--- config.mk ---
export PLATFORM = asap7
export DESIGN_NAME = poly_encoder
export DESIGN_NICKNAME = d
export VERILOG_FILES = /design/src/rtl/poly_codec_pkg.sv /design/src/rtl/poly_slot_bank.sv /design/src/rtl/poly_encoder.sv
export SDC_FILE = /design/constraint.sdc
export NUM_CORES = 1
export LEC_CHECK = 0
export BUFFER_PORTS_ARGS = -buffer_cell BUFx3_ASAP7_75t_R
export CAP_MARGIN = 10
export CORE_ASPECT_RATIO = 1.2
export CORE_UTILIZATION = 44
export CORNER = TC
export CTS_CLUSTER_DIAMETER = 15
export DETAILED_ROUTE_END_ITERATION = 10
export PLACE_DENSITY = 0.8
export SLEW_MARGIN = 40
export SYNTH_ARGS = -nofsm -noshare
export SYNTH_HDL_FRONTEND = slang
export SYNTH_SLANG_ARGS = --single-unit
export TNS_END_PERCENT = 10
--- constraint.sdc ---
# times in ps, capacitances in fF
create_clock -name clk -period 760 [get_ports clk]
set_input_delay 190 -clock clk [delete_from_list [all_inputs] [get_ports clk]]
set_output_delay 190 -clock clk [all_outputs]
set_load 1 [all_outputs]
--- src/rtl/poly_codec_pkg.sv ---
// Shared definitions for the polynomial coefficient codec (encoder/decoder).
// Holds the encoder state enum, the default coefficient geometry and the
// word <-> coefficient scaling helpers for the default configuration.
// No ports (package).
package poly_codec_pkg;

    localparam int POLY_SIZE    = 16;
    localparam int DATA_WIDTH   = 16;
    localparam int SCALE_FACTOR = 2;
    localparam int CW           = DATA_WIDTH + SCALE_FACTOR;
    localparam int BUS_W        = CW * POLY_SIZE;

    typedef enum logic {
        FILL = 1'b0,
        HOLD = 1'b1
    } enc_state_e;

    // Word -> coefficient: zero-extend and shift left, no truncation.
    function automatic logic [CW-1:0] scale_up(input logic [DATA_WIDTH-1:0] word);
        return {word, {SCALE_FACTOR{1'b0}}};
    endfunction

    // Coefficient -> word: exact inverse of scale_up.
    function automatic logic [DATA_WIDTH-1:0] scale_down(input logic [CW-1:0] coeff);
        return coeff[CW-1:SCALE_FACTOR];
    endfunction

endpackage

--- src/rtl/poly_slot_bank.sv ---
// Register array of POLY_SIZE coefficients with indexed write, clear-all and
// a flattened read-out (slot i at bits [(i+1)*CW-1 : i*CW]).
// Ports:
//   clk, rst_n  - clock, synchronous active-low reset (clears all slots)
//   wr_en       - write wr_data into slot wr_idx
//   wr_idx      - target slot
//   wr_data     - coefficient to store
//   clr         - clear every slot (takes priority over a write)
//   slots       - flattened slot contents, straight from the registers
module poly_slot_bank #(
    parameter int POLY_SIZE = 16,
    parameter int CW        = 18,
    parameter int IDX_W     = 4
) (
    input  logic                      clk,
    input  logic                      rst_n,
    input  logic                      wr_en,
    input  logic [IDX_W-1:0]          wr_idx,
    input  logic [CW-1:0]             wr_data,
    input  logic                      clr,
    output logic [CW*POLY_SIZE-1:0]   slots
);

    logic [POLY_SIZE-1:0][CW-1:0] slot_q, slot_d;

    always_comb begin
        slot_d = slot_q;
        if (clr) begin
            slot_d = '0;
        end else if (wr_en) begin
            slot_d[wr_idx] = wr_data;
        end
    end

    always_ff @(posedge clk) begin
        if (!rst_n) begin
            slot_q <= '0;
        end else begin
            slot_q <= slot_d;
        end
    end

    assign slots = slot_q;

endmodule

--- src/rtl/poly_encoder.sv ---
// Streaming polynomial encoder. Each accepted binary word is scaled up by
// SCALE_FACTOR bits into one coefficient and stored in the next slot; a full
// block (or a flushed partial block, zero-padded) is presented on a
// valid/ready output as the flattened coefficient bus read by the decoder.
// Ports:
//   clk, rst_n           - clock, synchronous active-low reset
//   in_valid/in_ready    - input word handshake, binary_data is the word
//   flush                - close a non-empty block early (FILL only)
//   out_valid/out_ready  - block handshake
//   poly_coeff           - flattened coefficients, coeff i at [(i+1)*CW-1 : i*CW]
//   coeff_count          - number of real coefficients in the current block
module poly_encoder
    import poly_codec_pkg::*;
#(
    parameter int POLY_SIZE    = 16,
    parameter int DATA_WIDTH   = 16,
    parameter int SCALE_FACTOR = 2,
    parameter int CNT_W        = $clog2(POLY_SIZE + 1)
) (
    input  logic                                        clk,
    input  logic                                        rst_n,
    input  logic                                        in_valid,
    output logic                                        in_ready,
    input  logic [DATA_WIDTH-1:0]                       binary_data,
    input  logic                                        flush,
    output logic                                        out_valid,
    input  logic                                        out_ready,
    output logic [(DATA_WIDTH+SCALE_FACTOR)*POLY_SIZE-1:0] poly_coeff,
    output logic [CNT_W-1:0]                            coeff_count
);

    // Local geometry follows the instance parameters; the package values are
    // the default configuration shared with the decoder.
    localparam int COEF_W = DATA_WIDTH + SCALE_FACTOR;
    localparam int IDX_W  = (POLY_SIZE > 1) ? $clog2(POLY_SIZE) : 1;
    localparam logic [CNT_W-1:0] LAST = CNT_W'(POLY_SIZE - 1);

    enc_state_e        state_q, state_d;
    logic [CNT_W-1:0]  count_q, count_d;
    logic              accept;
    logic              wr_en;
    logic              clr;
    logic [COEF_W-1:0] coeff;

    // Gating with rst_n keeps in_ready low for the whole reset window.
    assign in_ready  = rst_n & (state_q == FILL);
    assign out_valid = (state_q == HOLD);
    assign accept    = in_valid & in_ready;
    assign coeff     = {binary_data, {SCALE_FACTOR{1'b0}}};

    always_comb begin
        state_d = state_q;
        count_d = count_q;
        wr_en   = 1'b0;
        clr     = 1'b0;
        case (state_q)
            FILL: begin
                if (accept) begin
                    wr_en   = 1'b1;
                    count_d = count_q + CNT_W'(1);
                end
                // count_d already includes a coincident accept, so a flush
                // with a word closes at count+1 and an empty flush is dropped.
                if ((accept && count_q == LAST) || (flush && count_d != '0)) begin
                    state_d = HOLD;
                end
            end
            HOLD: begin
                if (out_ready) begin
                    clr     = 1'b1;
                    count_d = '0;
                    state_d = FILL;
                end
            end
            default: state_d = FILL;
        endcase
    end

    always_ff @(posedge clk) begin
        if (!rst_n) begin
            state_q <= FILL;
            count_q <= '0;
        end else begin
            state_q <= state_d;
            count_q <= count_d;
        end
    end

    // count equals the real-coefficient count in FILL and holds through HOLD.
    assign coeff_count = count_q;

    poly_slot_bank #(
        .POLY_SIZE (POLY_SIZE),
        .CW        (COEF_W),
        .IDX_W     (IDX_W)
    ) u_slots (
        .clk     (clk),
        .rst_n   (rst_n),
        .wr_en   (wr_en),
        .wr_idx  (count_q[IDX_W-1:0]),
        .wr_data (coeff),
        .clr     (clr),
        .slots   (poly_coeff)
    );

endmodule

==> results of run 1 <==
flip-flops by register name, indices dropped and copies added, names as in the netlist:
signal	cells
coeff_count	5
u_slots.slots	256
out_valid	1
power groups by stage:
stage	Combinational, mW	Clock (mW)	Sequential, mW
global placement	0.0503	0	0.436
finish	0.0533	0.324	0.422
CTS	0.0510	0.326	0.423
floorplan	0.0400	0	0.434
global route	0.0558	0.339	0.422
detailed placement	0.0508	0	0.436
area by class of cell:
| type | instances | share of cell area [%] |
|---|---|---|
| flip-flops and latches | 262 | 40.5 |
| multi-input cells | 569 | 31.0 |
| repair buffers | 309 | 15.0 |
| inverters | 265 | 6.18 |
| clock buffers | 51 | 3.91 |
| well taps | 152 | 2.35 |
| tie cells | 32 | 0.743 |
| clock inverters | 3 | 0.248 |
cells in the mapped netlist, drive strengths merged:
cell and number:
AND2 2, AO211 1, AOI21 3, OAI21 2
OR3 26, OR4 8, AO33 1, NAND3 2
BUF 138, OA21 3, OR5 6, DFFHQN 262
AND3 3, AO21 2, INV 265, OA211 257
OR2 18, XOR2 1, AND5 1, TIELO 1
NOR2 4, NAND2 229
cells by family after synthesis:
family,after synthesis,share of synthesized area [%]
buffers and inverters,403,14.6
other,1,0.0277
XOR/XNOR,1,0.102
AND/OR/NAND/NOR,299,17.0
AO/OA/AOI/OAI,269,19.9
flip-flops,262,48.4
worst max path at each step:
stage | depth (start not counted) | from | slack [ps] | endpoint
floorplan | 2 | rst_n | 341 | in_ready
global placement | 5 | out_ready | 274 | u_slots.slots[183]
detailed placement | 5 | out_ready | 273 | u_slots.slots[184]
CTS | 2 | out_valid | 287 | out_valid
global route | 2 | out_valid | 275 | out_valid
finish | 2 | out_valid | 290 | out_valid
metrics by stage:
| stage | utilization, % | power [mW] | setup WS, ps | cell area (um^2) |
|---|---|---|---|---|
| after global routing | 53.3 | 0.817 | 275 | 188 |
| after floorplan | - | 0.474 | 341 | 159 |
| after global placement | 50.4 | 0.487 | 274 | 178 |
| after detailed placement | 50.8 | 0.487 | 273 | 180 |
| after CTS | 53.1 | 0.800 | 287 | 188 |
| final | 53.3 | 0.800 | 290 | 188 |
worst max-delay path: stages (launching register included):
cell	delay [ps]
DFFHQNx1	96
INVx2	45
BUFx3	33
layer usage:
metal | wire, um | up-vias
M1 | - | 4355
M2 | 1460 | 6151
M3 | 1810 | 896
M4 | 545 | 175
M5 | 164 | 0
M6 | 0 | 0
M7 | 0 | -
==> flow_metrics.py, run 1 <==
metrics = {
    "global_route": {
        "busiest_layer": "M2",
        "grt_overflow": 0,
        "use_m4_pct": 4.55,
        "grt_max_degree": 135,
        "grt_util_m2_pct": 24.5,
        "grt_first_pass_wirelength_um": 5870,
        "grt_pass1_vias": 10500,
        "use_m3_pct": 20.5,
        "grtUsageTotal_pct": 10.6,
    },
    "timing": {
        "min_period_ps": 470,
        "rsz0062_at_grt": "no",
        "finalSetupViolCount": 0,
        "finalHoldViolCount": 0,
        "hold_slack_ps": 70.7,
        "tightest_slew_ps": 160,
        "relSlewSlack_pct": 49.9,
        "fin_crit_sh_pct": 61.8,
        "fin_worst_skew_ps": 7.90,
        "drv_slew": 0,
        "fin_tns_setup_ps": 0,
        "timing.fmax_ghz": 2.13,
    },
    "cts": {
        "cts_tree": "built",
        "cts_setup_buffers": 0,
        "clk_latency_ps": 103,
        "cts_resized": 0,
        "cts_root_buf": "BUFx4",
        "clk_pin_slew_ps": 17,
        "hold_buffers": 0,
        "h-tree-depth": 1,
        "numCtsBuffers": 30,
        "cts.sink_count": 262,
        "cts_max_path_buffers": 3,
    },
    "synth": {
        "syn_area_um2": 158,
        "yosys_register_bits": 262,
        "synth_top_cell_by_area": "DFFHQNx1",
        "synthCells": 1235,
        "yosysWarnings": 1,
        "yosys-top-cells-area": "DFFHQNx1, OA211x2, NAND2x1, INVx1, BUFx2",
        "yosys.area.top_type_share_pct": 48.4,
        "syn_avg_cell_area_um2": 0.128,
        "ys_types": 30,
        "yosysSeqAreaShare_pct": 48.4,
    },
    "floorplanning": {
        "start_util_pct": 44.6,
        "core.rowCount": 76,
        "die_w_um": 19.3,
        "die_y_um": 22.7,
        "die-area_um2": 439,
        "core_area_um2": 353,
        "ioPinCount": 316,
    },
    "drt": {
        "drtIter0Drc": 301,
        "vias": 11600,
        "firstDrtPassIters": 4,
        "ant_nets": 0,
        "wl_per_cell_um": 2.42,
        "routed_wl_um": 3980,
        "post-route-drc-count": 0,
        "vias_per_cell": 7.05,
    },
    "power": {
        "p_comb_share_pct": 6.7,
        "ir_drop_mv": 1.58,
        "clkPwrFrac_pct": 40.5,
        "power_frac_seq_pct": 52.8,
        "leakage_nw": 210,
        "p_sw_share_pct": 22.9,
        "p_per_area_mw_per_mm2": 4240,
        "p_int_mw": 0.617,
        "p_switching_mw": 0.183,
    },
    "setup_path": {
        "timing.rr.end": "u_slots.slots[192]",
        "path_max_fanout": 12,
        "ff2ff_setup_slack_ps": 385,
        "reg2reg_from": "out_valid",
        "cp.required_ps": 570,
        "arrival_ps": 280,
        "reg2regPathDepth": 5,
        "critical_path_class": "reg2out",
        "critPathCaptureType": "primary output",
        "startpoint_type": "flop",
    },
    "final_layout": {
        "instances_no_fill": 1643,
        "final_cell_mix": "BUFx3, INVx1, DFFHQNx1",
        "final_common_cell": "BUFx3",
        "finalNetCount": 1490,
        "fillers": 1692,
        "ff_latch_area_um2": 76.4,
        "num_antenna_cells": 0,
        "area_growth_pct": 19.4,
        "multi_input_area_um2": 58.4,
        "layout-drive-gt1-share_pct": 43.9,
    },
    "min_path": {
        "min_to": "coeff_count[4]",
        "hold_class": "reg2reg",
        "holdCritStartpoint": "coeff_count[4]",
        "hold_path_depth": 1,
    },
    "run_status": {
        "status": "finished, final reports clean",
    },
    "place": {
        "port_buffers": 283,
        "place_inst": 1586,
        "dp_hpwl_um": 2600,
        "gp_congestion": 0.552,
    },
    "run": {
        "drv_cap": 0,
    },
}
(Power assumes the default switching activity.)
==> run 2, diff against run 1 <==
--- a/config.mk
+++ b/config.mk
@@ -12,7 +12,7 @@
 export CORNER = TC
 export CTS_CLUSTER_DIAMETER = 15
 export DETAILED_ROUTE_END_ITERATION = 10
-export PLACE_DENSITY = 0.8
+export PLACE_DENSITY = 0.83
 export SLEW_MARGIN = 40
 export SYNTH_ARGS = -nofsm -noshare
 export SYNTH_HDL_FRONTEND = slang
==> constraint.sdc (replaced) <==
# times in ps, capacitances in fF
create_clock -name clk -period 405 [get_ports clk]
set_input_delay 101.25 -clock clk [delete_from_list [all_inputs] [get_ports clk]]
set_output_delay 101.25 -clock clk [all_outputs]
set_load 1 [all_outputs]
==> run 2 against run 1 <==
- total power grew 80%
- register-to-register slack worse by 330 ps
- sequential power rose by 88%
- critical path type unchanged
- largest power group unchanged
==> flow_metrics.py, run 2 (synthesis gave the netlist of run 1 again) <==
metrics = {
    "place": {
        "port_buffers": 283,
        "place_ws_ps": 55.5,
        "dp_hpwl_um": 2560,
        "gp_congestion": 0.564,
    },
    "final_layout": {
        "layout-drive-gt1-share_pct": 43.2,
        "num_antenna_cells": 0,
        "fillers": 1693,
        "largest_register_ff_count": 256,
        "final_common_cell": "BUFx3",
        "area_growth_pct": 17.5,
        "final_cell_mix": "BUFx3, INVx1, DFFHQNx1",
        "finalNetCount": 1483,
    },
    "cts": {
        "cts.sink_count": 262,
        "numCtsBuffers": 29,
        "cts_max_path_buffers": 3,
        "clk_pin_slew_ps": 17,
        "hold_buffers": 0,
        "cts_tree": "built",
        "h-tree-depth": 1,
        "clk_latency_ps": 102,
        "cts_resized": 0,
        "cts_setup_buffers": 0,
        "cts_root_buf": "BUFx4",
    },
    "timing": {
        "finalHoldViolCount": 0,
        "tightest_slew_ps": 147,
        "fin_crit_sh_pct": 94.0,
        "drv_slew": 0,
        "rsz0062_at_grt": "no",
        "relSlewSlack_pct": 53.9,
        "timing.fmax_ghz": 2.63,
        "fin_worst_skew_ps": 7.68,
        "fin_ws_ps": 24.4,
        "finalSetupViolCount": 0,
        "min_period_ps": 381,
        "fin_tns_setup_ps": 0,
    },
    "run": {
        "drv_cap": 0,
    },
    "global_route": {
        "grt_pass1_vias": 10100,
        "grt_overflow": 0,
        "use_m3_pct": 20.2,
        "grt_max_degree": 78,
        "grtUsageTotal_pct": 10.3,
        "grt_first_pass_wirelength_um": 5660,
        "grt_util_m2_pct": 23.8,
        "use_m4_pct": 4.20,
        "busiest_layer": "M2",
    },
    "min_path": {
        "hold_path_depth": 3,
        "holdCritStartpoint": "out_ready",
        "hold_class": "in2reg",
    },
    "power": {
        "clkPwrFrac_pct": 38.1,
        "ir_drop_mv": 3.14,
        "power_frac_seq_pct": 55.2,
        "p_sw_share_pct": 22.7,
        "p_comb_share_pct": 6.8,
        "p_int_mw": 1.11,
        "leakage_nw": 205,
        "p_per_area_mw_per_mm2": 7750,
        "p_switching_mw": 0.327,
    },
    "setup_path": {
        "cp_slowest_cell": "DFFHQNx1",
        "cp.required_ps": 304,
        "reg2regPathDepth": 4,
        "startpoint_type": "flop",
        "reg2reg_from": "out_valid",
        "crit_cells": 2,
        "cp.buffers_inverters": 2,
        "critPathLaunch": "out_valid",
        "arrival_ps": 279,
        "crit_path_max_incr_delay_ps": 96,
        "critPathCaptureType": "primary output",
        "path_max_fanout": 12,
        "path_cells": "INVx2 -> BUFx3",
        "critical_path_class": "reg2out",
        "critPathTopFamily": "flip-flops",
    },
    "drt": {
        "firstDrtPassIters": 4,
        "drtIter0Drc": 383,
        "vias_per_cell": 7.04,
        "wl_per_cell_um": 2.41,
        "post-route-drc-count": 0,
        "ant_nets": 0,
        "vias": 11400,
        "routed_wl_um": 3920,
    },
    "floorplanning": {
        "start_util_pct": 44.6,
        "core.rowCount": 76,
        "core_area_um2": 353,
        "ioPinCount": 316,
        "die-area_um2": 439,
        "die_w_um": 19.3,
        "die_y_um": 22.7,
    },
    "run_status": {
        "status": "finished, final reports clean",
    },
}
## run 2: cell types whose count changed in the layout (fill, tap and decap cells not counted), moves of 2 or more
cell / delta
BUFx6f: -7
BUFx10: -3
BUFx3: +7
BUFx12: -2
BUFx4f: -6
BUFx2: -3
BUFx8: -2
## run 2: per-stage QoR
step	util (%)	instances	hold WS [ps]	power, mW	area [um^2]
6_report	52.4	1626	27.5	1.44	185
3_3_place_gp	50.6	1583	69.6	0.914	179
5_1_grt	52.4	1626	21.6	1.47	185
3_5_place_dp	50.6	1583	68.3	0.915	179
2_1_floorplan	-	1266	65.2	0.890	159
4_1_cts	52.4	1626	24.1	1.44	185
## run 2: layout make-up
type                    instances  area [um^2]  area share, %
well taps                     152         4.43           2.39
clock inverters                 2        0.146         0.0786
tie cells                      32         1.40          0.755
multi-input cells             569         58.4           31.5
inverters                     265         11.6           6.28
flip-flops and latches        262         76.4           41.2
clock buffers                  41         6.27           3.38
repair buffers                303         26.7           14.4
## run 2: worst register-to-register path: stages, from the launching register on
cell and delay (ps):
DFFHQNx1 96, INVx2 45, OR4x1 92, NOR2x2 54, OA211x2 44
## run 2: worst paths after layout
kind | to | slack, ps
worst max-delay path | out_valid | 24
worst min-delay path | coeff_count[2] | 28
worst max register to register | u_slots.slots[215] | 55
worst min register to register | coeff_count[4] | 70
## run 2: metal layers
layer / wire, um / vias up
M2: 1430 / 6044
M1: - / 4331
M3: 1790 / 884
M5: 141 / 4
M4: 541 / 183
M7: 0 / -
M6: 11 / 0
## run 2: power by group through the flow
stage | logic, mW | clock network (mW) | registers [mW]
2_1_floorplan | 0.0751 | 0 | 0.815
5_1_grt | 0.102 | 0.575 | 0.792
4_1_cts | 0.0971 | 0.550 | 0.793
3_5_place_dp | 0.0967 | 0 | 0.818
6_report | 0.0972 | 0.547 | 0.793
3_3_place_gp | 0.0960 | 0 | 0.818
==> run 3, diff against run 2 <==
--- a/config.mk
+++ b/config.mk
@@ -7,9 +7,9 @@
 export LEC_CHECK = 0
 export BUFFER_PORTS_ARGS = -buffer_cell BUFx3_ASAP7_75t_R
 export CAP_MARGIN = 10
-export CORE_ASPECT_RATIO = 1.2
 export CORE_UTILIZATION = 44
 export CORNER = TC
+export CTS_BUF_LIST = BUFx2_ASAP7_75t_R BUFx4_ASAP7_75t_R BUFx8_ASAP7_75t_R
 export CTS_CLUSTER_DIAMETER = 15
 export DETAILED_ROUTE_END_ITERATION = 10
 export PLACE_DENSITY = 0.83
==> run 3 against run 2 <==
- total power grew 1.0%
- clock power grew 3%
- count of clock-buffer cells in the layout grew 5
- wire length grew 0.54%
- design area shrank 0.15%
- register-to-register slack gained 8 ps
- via count grew 0.86%
- worst setup slack gained 5.0 ps
- combinational power shrank 2%
- largest power group unchanged
- highest routed layer is now M5
==> flow_metrics.py, run 3 (synthesis gave the netlist of run 1 again) <==
metrics = {
    "setup_path": {
        "critPathCaptureType": "primary output",
        "reg2reg_from": "out_valid",
        "critical_path_class": "reg2out",
        "timing.rr.end": "u_slots.slots[286]",
        "arrival_ps": 274,
        "reg2regPathDepth": 4,
        "ff2ff_setup_slack_ps": 64,
        "cp.required_ps": 304,
        "crit_path_max_incr_delay_ps": 94,
        "crit_cells": 2,
        "critPathTopFamily": "flip-flops",
        "cp_slowest_cell": "DFFHQNx1",
        "cp.buffers_inverters": 2,
        "path_max_fanout": 12,
        "path_cells": "INVx2 -> BUFx3",
        "startpoint_type": "flop",
    },
    "final_layout": {
        "final_common_cell": "BUFx3",
        "area_growth_pct": 17.3,
        "num_antenna_cells": 0,
        "final_cell_mix": "BUFx3, INVx1, DFFHQNx1",
        "layout-drive-gt1-share_pct": 43.4,
        "finalNetCount": 1482,
        "largest_register_ff_count": 256,
    },
    "timing": {
        "drv_slew": 0,
        "rsz0062_at_grt": "no",
        "finalHoldViolCount": 0,
        "timing.fmax_ghz": 2.66,
        "finalSetupViolCount": 0,
        "fin_tns_setup_ps": 0,
        "tightest_slew_ps": 209,
        "relSlewSlack_pct": 34.8,
        "fin_worst_skew_ps": 6.49,
        "min_period_ps": 376,
        "fin_crit_sh_pct": 92.7,
    },
    "drt": {
        "routed_wl_um": 3940,
        "firstDrtPassIters": 3,
        "ant_nets": 0,
        "vias_per_cell": 7.13,
        "wl_per_cell_um": 2.44,
        "post-route-drc-count": 0,
        "vias": 11500,
        "drtIter0Drc": 352,
    },
    "cts": {
        "clk_pin_slew_ps": 16,
        "cts_max_path_buffers": 3,
        "cts_tree": "built",
        "cts.sink_count": 262,
        "cts_root_buf": "BUFx4",
        "numCtsBuffers": 30,
        "cts_setup_buffers": 0,
        "clk_latency_ps": 101,
        "hold_buffers": 0,
        "cts_resized": 0,
        "h-tree-depth": 1,
    },
    "power": {
        "power_frac_seq_pct": 54.6,
        "ir_drop_mv": 2.30,
        "p_total_mw": 1.45,
        "p_int_mw": 1.12,
        "p_sw_share_pct": 23.1,
        "p_per_area_mw_per_mm2": 7840,
        "clkPwrFrac_pct": 38.8,
        "p_comb_share_pct": 6.6,
        "leakage_nw": 204,
        "p_switching_mw": 0.336,
    },
    "global_route": {
        "grt_pass1_vias": 10300,
        "grt_overflow": 0,
        "grt_first_pass_wirelength_um": 5770,
        "grt_max_degree": 115,
        "grtUsageTotal_pct": 10.4,
    },
    "floorplanning": {
        "core_area_um2": 352,
        "core.rowCount": 69,
        "ioPinCount": 316,
        "start_util_pct": 44.8,
        "die_y_um": 20.9,
        "die_w_um": 20.9,
        "die-area_um2": 438,
    },
    "min_path": {
        "min_to": "coeff_count[2]",
        "hold_class": "in2reg",
        "hold_path_depth": 3,
        "holdCritStartpoint": "out_ready",
    },
    "place": {
        "port_buffers": 283,
        "gp_congestion": 0.557,
        "dp_hpwl_um": 2580,
    },
    "run": {
        "drv_cap": 0,
    },
    "run_status": {
        "status": "finished, final reports clean",
    },
}
[run 3: changes by cell type in the layout (fill, tap and decap cells not counted), sizes merged]
cell / delta
INV: +3
BUF: +3
[run 3: worst min-delay path, stage by stage]
cell,delay (ps)
BUFx3,15
OR3x1,17
AOI21x1,9
[run 3: final cells by class]
cell class / instances / area, um^2
Clock buffer: 46 / 6.50
Clock inverter: 5 / 0.335
Fill cell: 1702 / 167
Inverter: 265 / 11.6
Multi-Input combinational cell: 569 / 58.4
Sequential cell: 262 / 76.4
Tap cell: 138 / 4.02
Tie cell: 32 / 1.40
Timing Repair Buffer: 301 / 26.4
[run 3: metrics by stage]
| stage | setup slack (ps) | util (%) | std cells | instance area (um^2) | hold WS [ps] |
|---|---|---|---|---|---|
| after detailed placement | 54.0 | 50.6 | 1567 | 178 | 73.4 |
| after global routing | 13.7 | 52.6 | 1618 | 185 | 22.2 |
| after CTS | 26.9 | 52.6 | 1618 | 185 | 24.5 |
| after floorplan | 104 | - | 1266 | 159 | 65.2 |
| final | 29.4 | 52.6 | 1618 | 185 | 28.6 |
| after global placement | 61.3 | 50.6 | 1567 | 178 | 73.7 |
[run 3: power by group through the flow]
stage | clock network [mW] | logic [mW] | registers [mW]
after floorplan | 0 | 0.0751 | 0.815
after global placement | 0 | 0.0943 | 0.818
final | 0.563 | 0.0954 | 0.793
after global routing | 0.592 | 0.101 | 0.792
after CTS | 0.566 | 0.0954 | 0.793
after detailed placement | 0 | 0.0948 | 0.819
[run 3: layer usage]
metal	wire length (um)	vias up	global-route usage (%)
M7	0	-	0
M5	170	0	2.56
M2	1420	6057	24.1
M6	0	0	0
M4	610	207	5.09
M3	1740	944	19.4
M1	-	4336	-
[run 3: how the worst max path moves through the flow]
stage,start,endpoint,slack [ps]
after floorplan,in_valid,u_slots.slots[175],104
after detailed placement,in_valid,u_slots.slots[280],54
after global placement,in_valid,u_slots.slots[285],61
after global routing,out_valid,out_valid,14
after CTS,out_valid,out_valid,27
final,out_valid,out_valid,29
